### src/rtl/sistema_digital_n.sv
// Register file plus accumulator sequencer: AC = R0 op1 R1 ... opn R[n_ops]. fin pulses 2+2*n_ops cycles after the start edge.
// No backpressure: xs and wr_en are dropped while busy, and the register file stays frozen for the whole run.
module sistema_digital_n #(
    parameter int N     = 8,
    parameter int NREG  = 4,
    parameter int VALOR = 0
) (
    input  logic                    clk,
    input  logic                    reset,
    input  logic                    xs,
    input  logic                    wr_en,
    input  logic [$clog2(NREG)-1:0] wr_addr,
    input  logic [N-1:0]            wr_data,
    input  logic [$clog2(NREG)-1:0] rd_addr,
    output logic [N-1:0]            rd_data,
    input  logic [$clog2(NREG)-1:0] n_ops,
    input  logic [NREG-1:0]         op_mask,
    output logic [N-1:0]            acc,
    output logic                    busy,
    output logic                    fin,
    output logic                    ovf
);

    localparam int AW = $clog2(NREG);

    typedef enum logic [2:0] {IDLE, LOAD, FETCH, EXEC, DONE} state_t;

    state_t            state, state_nx;
    logic [N-1:0]      regs [NREG];
    logic [N-1:0]      ac, t;
    logic [AW-1:0]     idx, n_lat;
    logic [NREG-1:0]   mask_lat;
    logic              ovf_r;
    logic              start, wr_ok, ld_ac, ld_t, step;
    logic [N:0]        sum;
    logic              sub_op, borrow;

    always_ff @(posedge clk or negedge reset) begin
        if (!reset) begin
            state <= IDLE;
        end else begin
            state <= state_nx;
        end
    end

    always_comb begin
        state_nx = state;
        start    = 1'b0;
        wr_ok    = 1'b0;
        ld_ac    = 1'b0;
        ld_t     = 1'b0;
        step     = 1'b0;
        busy     = 1'b1;
        fin      = 1'b0;
        case (state)
            IDLE: begin
                busy  = 1'b0;
                wr_ok = wr_en;
                if (xs) begin
                    start    = 1'b1;
                    state_nx = LOAD;
                end
            end
            LOAD: begin
                ld_ac    = 1'b1;
                state_nx = (n_lat == '0) ? DONE : FETCH;
            end
            FETCH: begin
                ld_t     = 1'b1;
                state_nx = EXEC;
            end
            EXEC: begin
                step     = 1'b1;
                state_nx = (idx == n_lat) ? DONE : FETCH;
            end
            DONE: begin
                fin      = 1'b1;
                state_nx = IDLE;
            end
            default: state_nx = IDLE;
        endcase
    end

    // A write and a start in the same IDLE cycle both land on this edge,
    // so LOAD on the following edge already sees the new value.
    always_ff @(posedge clk or negedge reset) begin
        if (!reset) begin
            for (int k = 0; k < NREG; k++) begin
                regs[k] <= N'(VALOR);
            end
        end else if (wr_ok) begin
            regs[wr_addr] <= wr_data;
        end
    end

    assign rd_data = regs[rd_addr];

    assign sum    = {1'b0, ac} + {1'b0, t};
    assign sub_op = mask_lat[idx];
    assign borrow = (ac < t);

    always_ff @(posedge clk or negedge reset) begin
        if (!reset) begin
            ac       <= '0;
            t        <= '0;
            idx      <= '0;
            n_lat    <= '0;
            mask_lat <= '0;
            ovf_r    <= 1'b0;
        end else begin
            if (start) begin
                n_lat    <= n_ops;
                mask_lat <= op_mask;
                idx      <= AW'(1);
                ovf_r    <= 1'b0;
            end
            if (ld_ac) begin
                ac <= regs[0];
            end
            if (ld_t) begin
                t <= regs[idx];
            end
            if (step) begin
                idx <= idx + AW'(1);
                if (sub_op) begin
                    ac <= ac - t;
                    if (borrow) begin
                        ovf_r <= 1'b1;
                    end
                end else begin
                    ac <= sum[N-1:0];
                    if (sum[N]) begin
                        ovf_r <= 1'b1;
                    end
                end
            end
        end
    end

    assign acc = ac;
    assign ovf = ovf_r;

endmodule
### config.mk
export PLATFORM = asap7
export DESIGN_NAME = sistema_digital_n
export DESIGN_NICKNAME = d
export VERILOG_FILES = /design/src/rtl/sistema_digital_n.sv
export SDC_FILE = /design/constraint.sdc
export NUM_CORES = 1
export LEC_CHECK = 0
export BUFFER_PORTS_ARGS = -buffer_cell BUFx2_ASAP7_75t_R
export CAP_MARGIN = 20
export CELL_PAD_IN_SITES_DETAIL_PLACEMENT = 0
export CELL_PAD_IN_SITES_GLOBAL_PLACEMENT = 1
export CORE_ASPECT_RATIO = 1.1
export CORE_MARGIN = 1
export CORE_UTILIZATION = 30
export CORNER = BC
export CTS_CLUSTER_DIAMETER = 30
export DETAILED_ROUTE_END_ITERATION = 10
export PLACE_DENSITY = 0.65
export SYNTH_ARGS = -nofsm -noshare
export SYNTH_HDL_FRONTEND = slang
export SYNTH_SLANG_ARGS = --single-unit
### constraint.sdc
# times in ps, capacitances in fF
create_clock -name clk -period 250 [get_ports clk]
set_input_delay 50 -clock clk [delete_from_list [all_inputs] [get_ports clk]]
set_output_delay 50 -clock clk [all_outputs]
set_load 5 [all_outputs]
Word-level counts from Yosys, hierarchy flattened
Index checks and enable logic that the tools add are counted.
{"block": "classes", "order_cmp": 6, "bitwise_logic": 3, "n_reduce_logical": 5, "eq_ne": 6, "n_mux": 33, "n_addsub": 3}
{"operator": "$mux 8", "n": 8}
{"operator": "$bmux 8 s2", "n": 2}
{"operator": "$bwmux 32", "n": 1}
{"operator": "$demux 8 s2", "n": 1}
{"operator": "$mux 1", "n": 14}
{"operator": "$pmux 3 s4", "n": 1}
{"operator": "$add 8x8->9", "n": 1}
{"operator": "$ge 3x3->1 const B", "n": 3}
{"operator": "$mux 3", "n": 3}
{"operator": "$not 2->3", "n": 3}
{"operator": "$lt 8x8->1", "n": 1}
{"operator": "$sub 8x8->8", "n": 1}
{"operator": "$eq 3x2->1 const B", "n": 2}
{"operator": "$mux 2", "n": 2}
{"operator": "$reduce_bool 2->1", "n": 2}
{"operator": "$eq 3x1->1 const B", "n": 1}
{"operator": "$eq 3x3->1 const B", "n": 1}
{"operator": "$logic_not 3->1", "n": 1}
{"operator": "$lt 2x3->1 const B", "n": 1}
{"operator": "$lt 3x1->1 const B", "n": 1}
{"operator": "$add 2x1->2 const B", "n": 1}
{"operator": "$bmux 1 s2", "n": 1}
{"operator": "$eq 2x2->1", "n": 1}
{"operator": "$logic_not 2->1", "n": 1}
{"operator": "other kinds (2)", "n": 2}
{"block": "word_totals", "ff_bits": 60, "elab_cells": 67}

Longest topological paths before layout
Gate-level depths: netlist of run 1.
{"block": "logic_depth", "depth_word": 6, "mapped_depth": 10}

Worst setup path before layout of run 1
Ideal clock, no wire load.
{"block": "synth_timing", "path_kind": "register -> register", "startpoint": "register ac[1], in the netlist acc[1]", "endpoint": "register ac[7], in the netlist acc[7]", "setup_slack_ps": -1.9, "n_path_buf": 0, "setup_time_ps": 14.6, "period_less_slack_ps": 251.9, "t_arrival_ps": 237.3, "path_stages_with_launch": 11, "required_ps": 235.4, "cell_sequence": "DFFASRHQNx1 -> INVx1 -> FAx1 -> INVx1 -> FAx1 -> MAJx2 -> INVx1 -> AO221x1 -> AND5x1 -> AO21x1 -> OR3x1"}
{"block": "synth_via", "elab_chain_cells": 3, "word_cells_on_any_way": 4, "classes_between": "add/sub (2); mux (2)"}
{"item": "start: declaration", "line": "30", "text": "logic [N-1:0] ac, t;"}
{"item": "start signal: assignment", "line": "118", "text": "ac <= regs[0];"}
{"item": "start signal: assignment", "line": "126", "text": "ac <= ac - t;"}
{"item": "start signal: assignment", "line": "131", "text": "ac <= sum[N-1:0];"}
{"item": "$add 8x8->9 or $sub 8x8->8 (tied branches)", "line": "98, 126"}
{"item": "$mux 8 (*)", "line": "125", "text": "if (sub_op) begin"}
{"item": "$mux 8 (*)", "line": "123", "text": "if (step) begin"}
Every way passes the cells marked *; elsewhere a longest branch is shown, timed or not.
A chain may end at the register's enable or synchronous reset.

Worst setup path in the final report of run 1
{"block": "layout_timing", "startpoint": "register ac[0], in the netlist acc[0]", "endpoint": "register ac[7], in the netlist acc[7]"}
Same word-level chain as after synthesis.

==> summary.md, run 1 <==
| Metric | Value |
|---|---|
| Final wirelength | 1307 um |
| RSZ-0062 raised after global routing | true |
| IO Pins | 41 |
| Clock transition at path regs | 17 ps |
| Setup Crit Path Kind | flop to flop |
| CP Max Fanout | 5 |
| Post-route ant nets | 0 |
| Clock skew | 3.986 ps |
| DP Worst Slack | 4.120 ps |
| DP HPWL | 975.9 um |
| Mean Syn Cell Area | 0.1342 um^2 |
| Post-CTS setup buffer count | 0 |
| Core area | 188.5 um^2 |
| Via/cell ratio | 6.620 |
| Seq/Total Area, Yosys | 0.3925 |
| Worst min path class | primary input to flop |
| Unique masters post-synth | 39 |
| Largest net degree at the start of global routing | 33 |
| MaxCap Viol Count | 0 |
| Peak supply drop | 6.653 mV |
| Setup TNS | 0 ps |
| Antenna diodes | 0 |
| # nets final | 559 |
| Resize count post-CTS | 0 |
| Seq cells post-synth | 60 |
| Status | complete, no violations |
| Final core utilization | 0.3582 |
| Critical Path Source Type | flop |
| Die width | 15.25 um |
| M3 wire len | 627 um |
| Hold path depth | 2 |
| Root buf cell | BUFx4 |
| Detail Route M4 WL | 97 um |
| Mapped Cells | 432 |
| Num CTS Buffers | 9 |
| DRC errors left | 0 |
| Hold_sp | n_ops[0] |
| P per Cell Area | 44,360 nW/um^2 |
| Worst-Skew Late Latency | 48 ps |
| Worst Reg-to-Reg Cells | 10 |
| Vias in the first global route | 3,859 |
| Buffers on Ports | 40 |
| Placed Instances | 628 |
| Cell Rows | 53 |
| Static leakage | 0.03376 uW |
| CTS tree | done |
| Crit share post-route | 0.9789 |
| DR vias | 4,263 |
| Fmax achieved | 4086 MHz |
| Filler cells | 944 |
| CTS H-tree depth | 3 |
| GP Congestion | 0.5218 |
| Synth-to-Final Area Change | 16.53% |
| Rel. slew slack | 0.6438 |
| Worst r2r src | acc[0] |
| Final Hold Fails | 0 |
| Share of layout cells above drive strength 1 | 0.2955 |
| First-pass GRT wire length | 2044 um |
| Post-Syn Area | 57.96 um^2 |
| # clock sinks | 60 |
| YS warnings | 1 |
| Hold Path End | n_lat[0] |
| Die Ht | 16.58 um |
| Final worst-path setup slack | 5.271 ps |
| Tmin final | 244.7 ps |
| Fin cells | 644 |
| Setup-failing EPs final | 0 |
| Crit path required time | 293 ps |
| DRT iter0 DRCs | 75 |
| Die area | 252.8 um^2 |
| Wl on M2 | 549 um |
| Total grt overflow | 0 |
| R2R setup slack | 5 ps |
| CTS Hold Bufs | 0 |
| Total power | 2996 uW |
| RR Endpoint | acc[7] |
| Bufs on Longest Clock Path | 2 |
| Nature of the critical path endpoint | flop |
| Initial Utilization | 0.3074 |
| First drt pass iteration count | 4 |
| WP data arrival | 288 ps |
| Slew Limit Fails | 0 |
| Drt wl/cell | 2.030 um |
| GRT Overall Usage | 0.06393 |
| Slew @ Worst Pin | 114.0 ps |
-- area by class of cell --
cell class / instances / area (um^2) / area share
clock buffers: 12 / 1.560 / 0.02310
tie cells: 60 / 2.624 / 0.03886
well taps: 106 / 3.091 / 0.04577
flip-flops and latches: 60 / 22.74 / 0.3368
clock inverters: 4 / 0.3499 / 0.005181
repair buffers: 56 / 4.374 / 0.06477
multi-input cells: 299 / 30.60 / 0.4532
inverters: 47 / 2.187 / 0.03238
-- Yosys cell counts --
cell type | number | area, um^2
NAND2x1 | 39 | 3.412
OA21x2 | 15 | 1.531
AOI211x1 | 1 | 0.1750
BUFx2 | 10 | 0.7290
AO221x1 | 4 | 0.5832
OR3x1 | 13 | 1.137
AND5x1 | 2 | 0.2333
XNOR2x2 | 4 | 0.6415
BUFx3 | 6 | 0.5249
AO211x2 | 2 | 0.4666
TIEHIx1 | 1 | 0.04374
AND2x2 | 10 | 0.8748
OA211x2 | 29 | 3.383
MAJx2 | 9 | 1.181
NOR2x1 | 49 | 4.287
AOI22x1 | 2 | 0.2916
AND3x2 | 1 | 0.1021
AND3x1 | 17 | 1.487
XOR2x2 | 3 | 0.4811
OR4x1 | 1 | 0.1021
AO222x2 | 1 | 0.1750
BUFx6f | 3 | 0.4374
INVx1 | 41 | 1.793
AO221x2 | 1 | 0.1604
OA22x2 | 1 | 0.1458
NOR3x1 | 1 | 0.1604
INVx3 | 2 | 0.1458
XNOR2x1 | 4 | 0.6998
AO22x1 | 6 | 0.7873
BUFx4f | 6 | 0.6998
XOR2x1 | 1 | 0.1750
NAND2x2 | 1 | 0.1458
OR2x2 | 3 | 0.2624
OAI22x1 | 1 | 0.1458
AND4x1 | 6 | 0.6124
INVx2 | 4 | 0.2333
DFFASRHQNx1 | 60 | 22.74
FAx1 | 4 | 0.8165
AO21x1 | 68 | 5.949
-- critical path, stage by stage, from the launching register on --
cell         delay [ps]
DFFASRHQNx1          53
NOR2x1               20
FAx1                 25
INVx1                15
FAx1                 22
MAJx2                25
INVx1                 6
AO221x1              23
AND5x1               17
AO21x1               16
OR3x1                18
-- cells by family after synthesis --
group | synth area share
AO/OA/AOI/OAI | 0.2380
adder cells (fa/ha/maj) | 0.03447
other | 0.0007547
AND/OR/NAND/NOR | 0.2211
XOR/XNOR | 0.03447
buffers and inverters | 0.07874
flip-flops | 0.3925
-- report_power, final --
part / total (uW) / leakage [uW] / switching (uW) / internal [uW]
Combinational: 1800 / 0.0252 / 875 / 923
Clock: 317 / 0.00155 / 150 / 167
Sequential: 881 / 0.00705 / 238 / 643
-- flip-flops by register name, indices dropped and copies added, names as in the netlist --
register,flops
ovf,1
mask_lat,4
acc,8
regs,32
state,3
t,8
idx,2
n_lat,2
-- through the flow --
step / hold WS, ps / instance area [um^2]
finish: 14.05 / 67.53
floorplan: 33.10 / 60.55
detailed placement: 39.10 / 65.62
global route: 10.50 / 67.53
global placement: 39.00 / 65.62
CTS: 12.76 / 67.53
-- layer usage --
metal  track usage  part of all wire  up-vias
M1               -                 -     1599
M7               0                 0        -
M4         0.01721             0.074       34
M3          0.1235              0.48      208
M2          0.1520              0.42     2422
M6               0                 0        0
M5         0.02023             0.024        0
-- cells in the final DEF (no fill, tap or decap), types with 2 or more instances in the layout --
| cell | synthesis | layout |
|---|---|---|
| AO211x2 | 2 | 2 |
| OR2x2 | 3 | 3 |
| AND4x1 | 6 | 6 |
| AND5x1 | 2 | 2 |
| BUFx4 | 0 | 9 |
| AND3x1 | 17 | 17 |
| OA21x2 | 15 | 15 |
| AOI22x1 | 2 | 2 |
| AO21x1 | 68 | 68 |
| INVx2 | 4 | 5 |
| AO22x1 | 6 | 6 |
| NAND2x1 | 39 | 39 |
| INVx1 | 41 | 40 |
| AO221x1 | 4 | 4 |
| NOR2x1 | 49 | 49 |
| BUFx3 | 6 | 15 |
| DFFASRHQNx1 | 60 | 60 |
| MAJx2 | 9 | 9 |
| TIEHIx1 | 1 | 60 |
| INVx4 | 0 | 2 |
| BUFx12 | 0 | 2 |
| OR3x1 | 13 | 13 |
| AND2x2 | 10 | 10 |
| XNOR2x2 | 4 | 4 |
| BUFx2 | 10 | 40 |
| INVx3 | 2 | 3 |
| XNOR2x1 | 4 | 4 |
| FAx1 | 4 | 4 |
| XOR2x2 | 3 | 3 |
| OA211x2 | 29 | 29 |
-- worst max-delay path by stage --
stage                 from     end  slack [ps]  depth (start not counted)
floorplan           acc[1]  acc[7]           9                         10
global placement    acc[0]  acc[7]           6                         10
detailed placement  acc[0]  acc[7]           4                         10
CTS                 acc[0]  acc[7]           2                         10
global route        acc[0]  acc[7]        -0.1                         10
finish              acc[0]  acc[7]           5                         10
(Power assumes the default switching activity.)
==> inputs of run 2 (changes only) <==
==> config.mk (replaced) <==
export PLATFORM = asap7
export DESIGN_NAME = sistema_digital_n
export DESIGN_NICKNAME = d
export VERILOG_FILES = /design/src/rtl/sistema_digital_n.sv
export SDC_FILE = /design/constraint.sdc
export NUM_CORES = 1
export LEC_CHECK = 0
export BUFFER_PORTS_ARGS = -buffer_cell BUFx2_ASAP7_75t_R
export CAP_MARGIN = 10
export CELL_PAD_IN_SITES_DETAIL_PLACEMENT = 1
export CELL_PAD_IN_SITES_GLOBAL_PLACEMENT = 2
export CORE_ASPECT_RATIO = 1.1
export CORE_MARGIN = 1
export CORE_UTILIZATION = 30
export CORNER = BC
export CTS_CLUSTER_DIAMETER = 30
export DETAILED_ROUTE_END_ITERATION = 10
export PLACE_DENSITY = 0.74
export RECOVER_POWER = 50
export SYNTH_ARGS = -nofsm -noshare
export SYNTH_HDL_FRONTEND = slang
export SYNTH_SLANG_ARGS = --single-unit
==> run 2 against run 1 <==
Against the previous run:
- non-clock buffer count is 3 higher
- critical endpoint unchanged
- routed wire length rose by 2.7%
- register-to-register slack got worse by 2 ps
- hold slack worse by 0.39 ps
- clock power shrank 2%
==> summary.md, run 2 (same netlist as run 1, synthesis figures left out) <==
| Metric | Value |
|---|---|
| Slew @ Worst Pin | 117.8 ps (+3.874 ps) |
| Final Hold Fails | 0 (unchanged) |
| First drt pass iteration count | 3 (-1) |
| FF/Latch Area | 22.74 um^2 (unchanged) |
| Critical Path Source Type | flop |
| GRT Overall Usage | 0.06597 (+0.002036) |
| Die area | 252.8 um^2 (unchanged) |
| Clock skew | 2.635 ps (-1.352 ps) |
| Bufs on Longest Clock Path | 2 (unchanged) |
| Reg with most FFs | regs |
| Initial Utilization | 0.3074 (unchanged) |
| RR Endpoint | acc[7] |
| Post-route ant nets | 0 (unchanged) |
| Cell family with most CP delay | simple AND/OR/NAND/NOR gates |
| Fin Hold WS | 13.66 ps (-0.3874 ps) |
| Share of layout cells above drive strength 1 | 0.2994 (+0.003906) |
| Die width | 15.25 um (unchanged) |
| CTS H-tree depth | 3 (unchanged) |
| Worst Reg-to-Reg Cells | 10 (unchanged) |
| DRC errors left | 0 (unchanged) |
| # nets final | 562 (+0.54%) |
| DP HPWL | 1042 um (+6.8%) |
| Core area | 188.5 um^2 (unchanged) |
| DRT iter0 DRCs | 117 (+56%) |
| Final wirelength | 1342 um (+2.7%) |
| Buffers on Ports | 40 (unchanged) |
| Rel. slew slack | 0.6317 (-0.01211) |
| Via/cell ratio | 6.550 (-1.0%) |
| Cell Rows | 53 (unchanged) |
| Max FFs per register | 32 (unchanged) |
| Crit share post-route | 0.9882 (+0.009246) |
| Crit path required time | 283 ps (-11 ps) |
| Drt wl/cell | 2.074 um (+2.2%) |
| CP max stage delay | 49 ps (-4 ps) |
| Root buf cell | BUFx4 |
| GP Congestion | 0.5218 (unchanged) |
| Placed Instances | 628 (unchanged) |
| Buf/Inv on CP | 2 (unchanged) |
| Synth-to-Final Area Change | 16.88% |
| R2R setup slack | 3 ps (-2 ps) |
| Tmin final | 247.0 ps (+2.311 ps) |
| Fmax achieved | 4048 MHz (-0.94%) |
| WP data arrival | 280 ps (-8 ps) |
| RSZ-0062 raised after global routing | true |
| Clock transition at path regs | 15 ps (about the same) |
| Antenna diodes | 0 (unchanged) |
| CTS tree | done |
| Peak supply drop | 7.303 mV (+9.8%) |
| IO Pins | 41 (unchanged) |
| P per Cell Area | 44,370 nW/um^2 (about the same) |
| Status | complete, no violations |
| Total grt overflow | 0 (unchanged) |
| Nature of the critical path endpoint | flop |
| Num CTS Buffers | 9 (unchanged) |
| Static leakage | 0.03382 uW (+0.18%) |
| Worst-Skew Late Latency | 46 ps (-2 ps) |
| Most common cell after layout, fill and taps aside | AO21x1 |
| CP Cell Sequence | BUFx3, AND2x2, FAx1, INVx1, FAx1, AO21x1, AO221x1, AND5x1, AO21x1, OR3x1 |
| Vias in the first global route | 4,047 (+4.9%) |
| First-pass GRT wire length | 2120 um (+3.7%) |
| Setup-failing EPs final | 0 (unchanged) |
| MaxCap Viol Count | 0 (unchanged) |
| Most frequent cells in the layout | AO21x1, DFFASRHQNx1, TIEHIx1 |
| # clock sinks | 60 (unchanged) |
| Slew Limit Fails | 0 (unchanged) |
| Filler cells | 1,131 (+20%) |
| DR vias | 4,238 (-0.59%) |
| Worst r2r src | acc[0] |
| Fin cells | 647 (+0.47%) |
| CP Max Fanout | 3 (-2) |
| Die Ht | 16.58 um (unchanged) |
| Setup Crit Path Kind | flop to flop |
| Worst min path class | primary input to asynchronous set/reset pin |
| CP max-delay cell | DFFASRHQNx1 |
| Largest net degree at the start of global routing | 37 (+12%) |
| Multi-input logic area | 30.59 um^2 (about the same) |
==> run 2: cell types whose count changed in the layout (fill, tap and decap cells not counted), sizes merged <==
cell	delta
BUF	+7
INV	-4
==> run 2: final cells by class <==
| cell class | instances | share of cell area |
|---|---|---|
| sequential | 60 | 0.3358 |
| tie | 60 | 0.03874 |
| multi-input combinational | 299 | 0.4516 |
| tap | 106 | 0.04563 |
| inverter | 47 | 0.03250 |
| timing repair buffer | 59 | 0.06780 |
| clock buffer | 16 | 0.02798 |
==> run 2: layer usage <==
metal	global-route usage	wire length (um)
M5	0.01800	32
M7	0	0
M6	0	0
M4	0.01926	78
M2	0.1503	547
M3	0.1337	683
==> run 2: worst max path at each step <==
stage | to | start | slack (ps) | cells after the start
final | acc[7] | acc[0] | 3 | 10
after global routing | acc[7] | acc[0] | -5 | 10
after CTS | acc[7] | acc[0] | 0.5 | 10
after detailed placement | acc[7] | acc[0] | 3 | 10
after global placement | acc[7] | acc[0] | 6 | 10
after floorplan | acc[7] | acc[1] | 9 | 10
==> run 2: where the power goes <==
group	total, uW	switching, uW	internal (uW)
Sequential	881	237	644
Clock	311	130	181
Combinational	1810	884	930
Total	3010	1250	1750
==> run 2: what timing repair did <==
| item | in CTS | in global routing |
|---|---|---|
| setup endpoints to repair | 0 | 1 |
| gates resized for setup | 0 | 1 |
| hold buffers | 0 | 0 |
| setup buffers | 0 | 3 |
| endpoints found under the hold margin | 0 | 0 |
==> run 2: stage by stage <==
stage / utilization / area, um^2 / worst slack (ps) / total power (uW) / setup TNS [ps]
after floorplan: - / 60.55 / 8.859 / 2468 / 0
after global placement: 0.3484 / 65.68 / 6.067 / 2680 / 0
after detailed placement: 0.3484 / 65.68 / 3.176 / 2698 / 0
after CTS: 0.3584 / 67.58 / 0.5422 / 3009 / 0
after global routing: 0.3593 / 67.74 / -4.768 / 3122 / -4.768
final: 0.3593 / 67.74 / 2.960 / 3006 / 0
==> run 2: worst register-to-register path: cells and delay by family, from the launching register on <==
family / cells / stage delay, ps
adder cells (fa/ha/maj): 2 / 42
flip-flops: 1 / 49
AO/OA/AOI/OAI: 3 / 54
AND/OR/NAND/NOR: 3 / 57
buffers and inverters: 2 / 33
==> inputs of run 3 (changes only) <==
--- a/config.mk
+++ b/config.mk
@@ -11,11 +11,11 @@
 export CELL_PAD_IN_SITES_GLOBAL_PLACEMENT = 2
 export CORE_ASPECT_RATIO = 1.1
 export CORE_MARGIN = 1
-export CORE_UTILIZATION = 30
+export CORE_UTILIZATION = 31
 export CORNER = BC
 export CTS_CLUSTER_DIAMETER = 30
 export DETAILED_ROUTE_END_ITERATION = 10
-export PLACE_DENSITY = 0.74
+export PLACE_DENSITY = 0.75
 export RECOVER_POWER = 50
 export SYNTH_ARGS = -nofsm -noshare
 export SYNTH_HDL_FRONTEND = slang
==> run 3 against run 2 <==
Against the previous run:
- sequential cell count unchanged
- die area decreased by 2.8%
- combinational power about the same
- setup slack got worse by 1.7 ps
- non-clock buffer count decreased by 3
- via count decreased by 0.21%
- first-iteration DRC count decreased by 10%
- design area decreased by 0.90%
- clock skew increased by 0.85 ps
- clock-buffer cell count decreased by 2
- largest cell class unchanged
- largest power group unchanged
- highest routed layer unchanged
==> summary.md, run 3 (same netlist as run 1, synthesis figures left out) <==
| Metric | Value |
|---|---|
| Largest net degree at the start of global routing | 49 (+32%) |
| Peak supply drop | 7.953 mV (+8.9%) |
| CTS H-tree depth | 3 (unchanged) |
| Filler cells | 1,110 (-1.9%) |
| Tmin final | 248.7 ps (+1.700 ps) |
| Max FFs per register | 32 (unchanged) |
| Setup Crit Path Kind | flop to flop |
| Synth-to-Final Area Change | 15.82% |
| Die width | 15.04 um (-1.4%) |
| Worst min path class | primary input to asynchronous set/reset pin |
| Slew Limit Fails | 0 (unchanged) |
| Post-route ant nets | 0 (unchanged) |
| First drt pass iteration count | 3 (unchanged) |
| Initial Utilization | 0.3185 (+0.01113) |
| Drt wl/cell | 2.100 um (+1.2%) |
| Critical Path Source Type | flop |
| Die Ht | 16.34 um (-1.4%) |
| WP data arrival | 282 ps (+2 ps) |
| Root buf cell | BUFx4 |
| Most common cell after layout, fill and taps aside | AO21x1 |
| Slew @ Worst Pin | 175.7 ps (+57.88 ps) |
| Nature of the critical path endpoint | flop |
| IO Pins | 41 (unchanged) |
| Rel. slew slack | 0.4509 (-0.1809) |
| # clock sinks | 60 (unchanged) |
| Final worst-path setup slack | 1.260 ps (-1.700 ps) |
| Total power | 2964 uW (-1.4%) |
| First-pass GRT wire length | 2095 um (-1.2%) |
| MaxCap Viol Count | 0 (unchanged) |
| Clock skew | 3.489 ps (+0.8541 ps) |
| DP Worst Slack | 3.183 ps (+0.007010 ps) |
| Die area | 245.7 um^2 (-2.8%) |
| DRC errors left | 0 (unchanged) |
| RSZ-0062 raised after global routing | true |
| CTS tree | done |
| Clock transition at path regs | 15 ps (about the same) |
| DRT iter0 DRCs | 105 (-10%) |
| Vias in the first global route | 3,973 (-1.8%) |
| Fin Hold WS | 5.906 ps (-7.756 ps) |
| Worst-Skew Late Latency | 47 ps (about the same) |
| # nets final | 559 (-0.53%) |
| DR vias | 4,229 (-0.21%) |
| GRT Overall Usage | 0.06815 (+0.002180) |
| Crit path required time | 283 ps (about the same) |
| Antenna diodes | 0 (unchanged) |
| Share of layout cells above drive strength 1 | 0.2924 (-0.007080) |
| Core area | 182.0 um^2 (-3.5%) |
| Fmax achieved | 4020 MHz (-0.68%) |
| Setup TNS | 0 ps (unchanged) |
| Total grt overflow | 0 (unchanged) |
| Static leakage | 0.03330 uW (-1.5%) |
| CTS Hold Bufs | 0 (unchanged) |
| Num CTS Buffers | 9 (unchanged) |
| Most frequent cells in the layout | AO21x1, DFFASRHQNx1, TIEHIx1 |
| Reg with most FFs | regs |
| Buffers on Ports | 40 (unchanged) |
| Cell Rows | 52 (-1.9%) |
| Status | complete, no violations |
| Setup-failing EPs final | 0 (unchanged) |
| DP HPWL | 1029 um (-1.2%) |
| Via/cell ratio | 6.598 (+0.72%) |
| P per Cell Area | 44,160 nW/um^2 (-0.49%) |
| Bufs on Longest Clock Path | 2 (unchanged) |
| R2R setup slack | 1 ps (-2 ps) |
| Final Hold Fails | 0 (unchanged) |
| GP Congestion | 0.5447 (+4.4%) |
| CP Max Fanout | 5 (+2) |
| Crit share post-route | 0.9950 (+0.006800) |
| Final wirelength | 1346 um (+0.30%) |
[run 3: cell types whose count changed in the layout (fill, tap and decap cells not counted), sizes merged]
cell / change
INV: +1
BUF: -5
[run 3: where the power goes]
part	switching, uW	total, uW	internal, uW
Sequential	248	892	644
Combinational	873	1790	922
Clock	130	278	147
[run 3: through the flow]
step,util,instances,instance area [um^2]
finish,0.3689,641,67.13
global route,0.3689,641,67.13
CTS,0.3691,640,67.16
detailed placement,0.3602,625,65.54
global placement,0.3602,625,65.54
floorplan,-,491,60.55
[run 3: path summary, 6_finish.rpt]
path / startpoint / endpoint / cells past startpoint
worst max-delay path: acc[0] / acc[7] / 10
worst min-delay path: reset / t[5] / 1
worst max register to register: acc[0] / acc[7] / 10
worst min register to register: ovf / ovf / 1
max in group asynchronous: reset / regs[23] / 2
min in group clk: op_mask[1] / mask_lat[1] / 2
[run 3: layout make-up]
class                      instances  area (um^2)  share of cell area
clock buffer                      14        1.545             0.02302
clock inverter                     1      0.07290            0.001086
inverter                          47        2.187             0.03258
multi-input combinational        299        30.59              0.4557
sequential                        60        22.74              0.3388
tap                              104        3.033             0.04518
tie                               60        2.624             0.03910
timing repair buffer              56        4.330             0.06451
[run 3: per-layer routing]
metal / part of all wire / wire length [um] / vias to the layer above / GRT usage
M3: 0.50 / 675 / 163 / 0.1384
M4: 0.068 / 92 / 27 / 0.01955
M1: - / - / 1598 / -
M2: 0.41 / 547 / 2441 / 0.1551
M7: 0 / 0 / - / 0
M6: 0 / 0 / 0 / 0
M5: 0.022 / 30 / 0 / 0.01862
[run 3: critical path, stage by stage, from the launching register on]
cell and delay, ps:
DFFASRHQNx1 53, NOR2x1 18, FAx1 19, INVx1 16, FAx1 19, MAJx2 27, INVx1 7, AO221x1 21
AND5x1 31, AO21x1 13, OR3x1 11
[run 3: repair_timing]
item	4_1_cts	5_1_grt
setup endpoints to repair	0	1
setup buffers	0	1
gates resized for setup	0	0
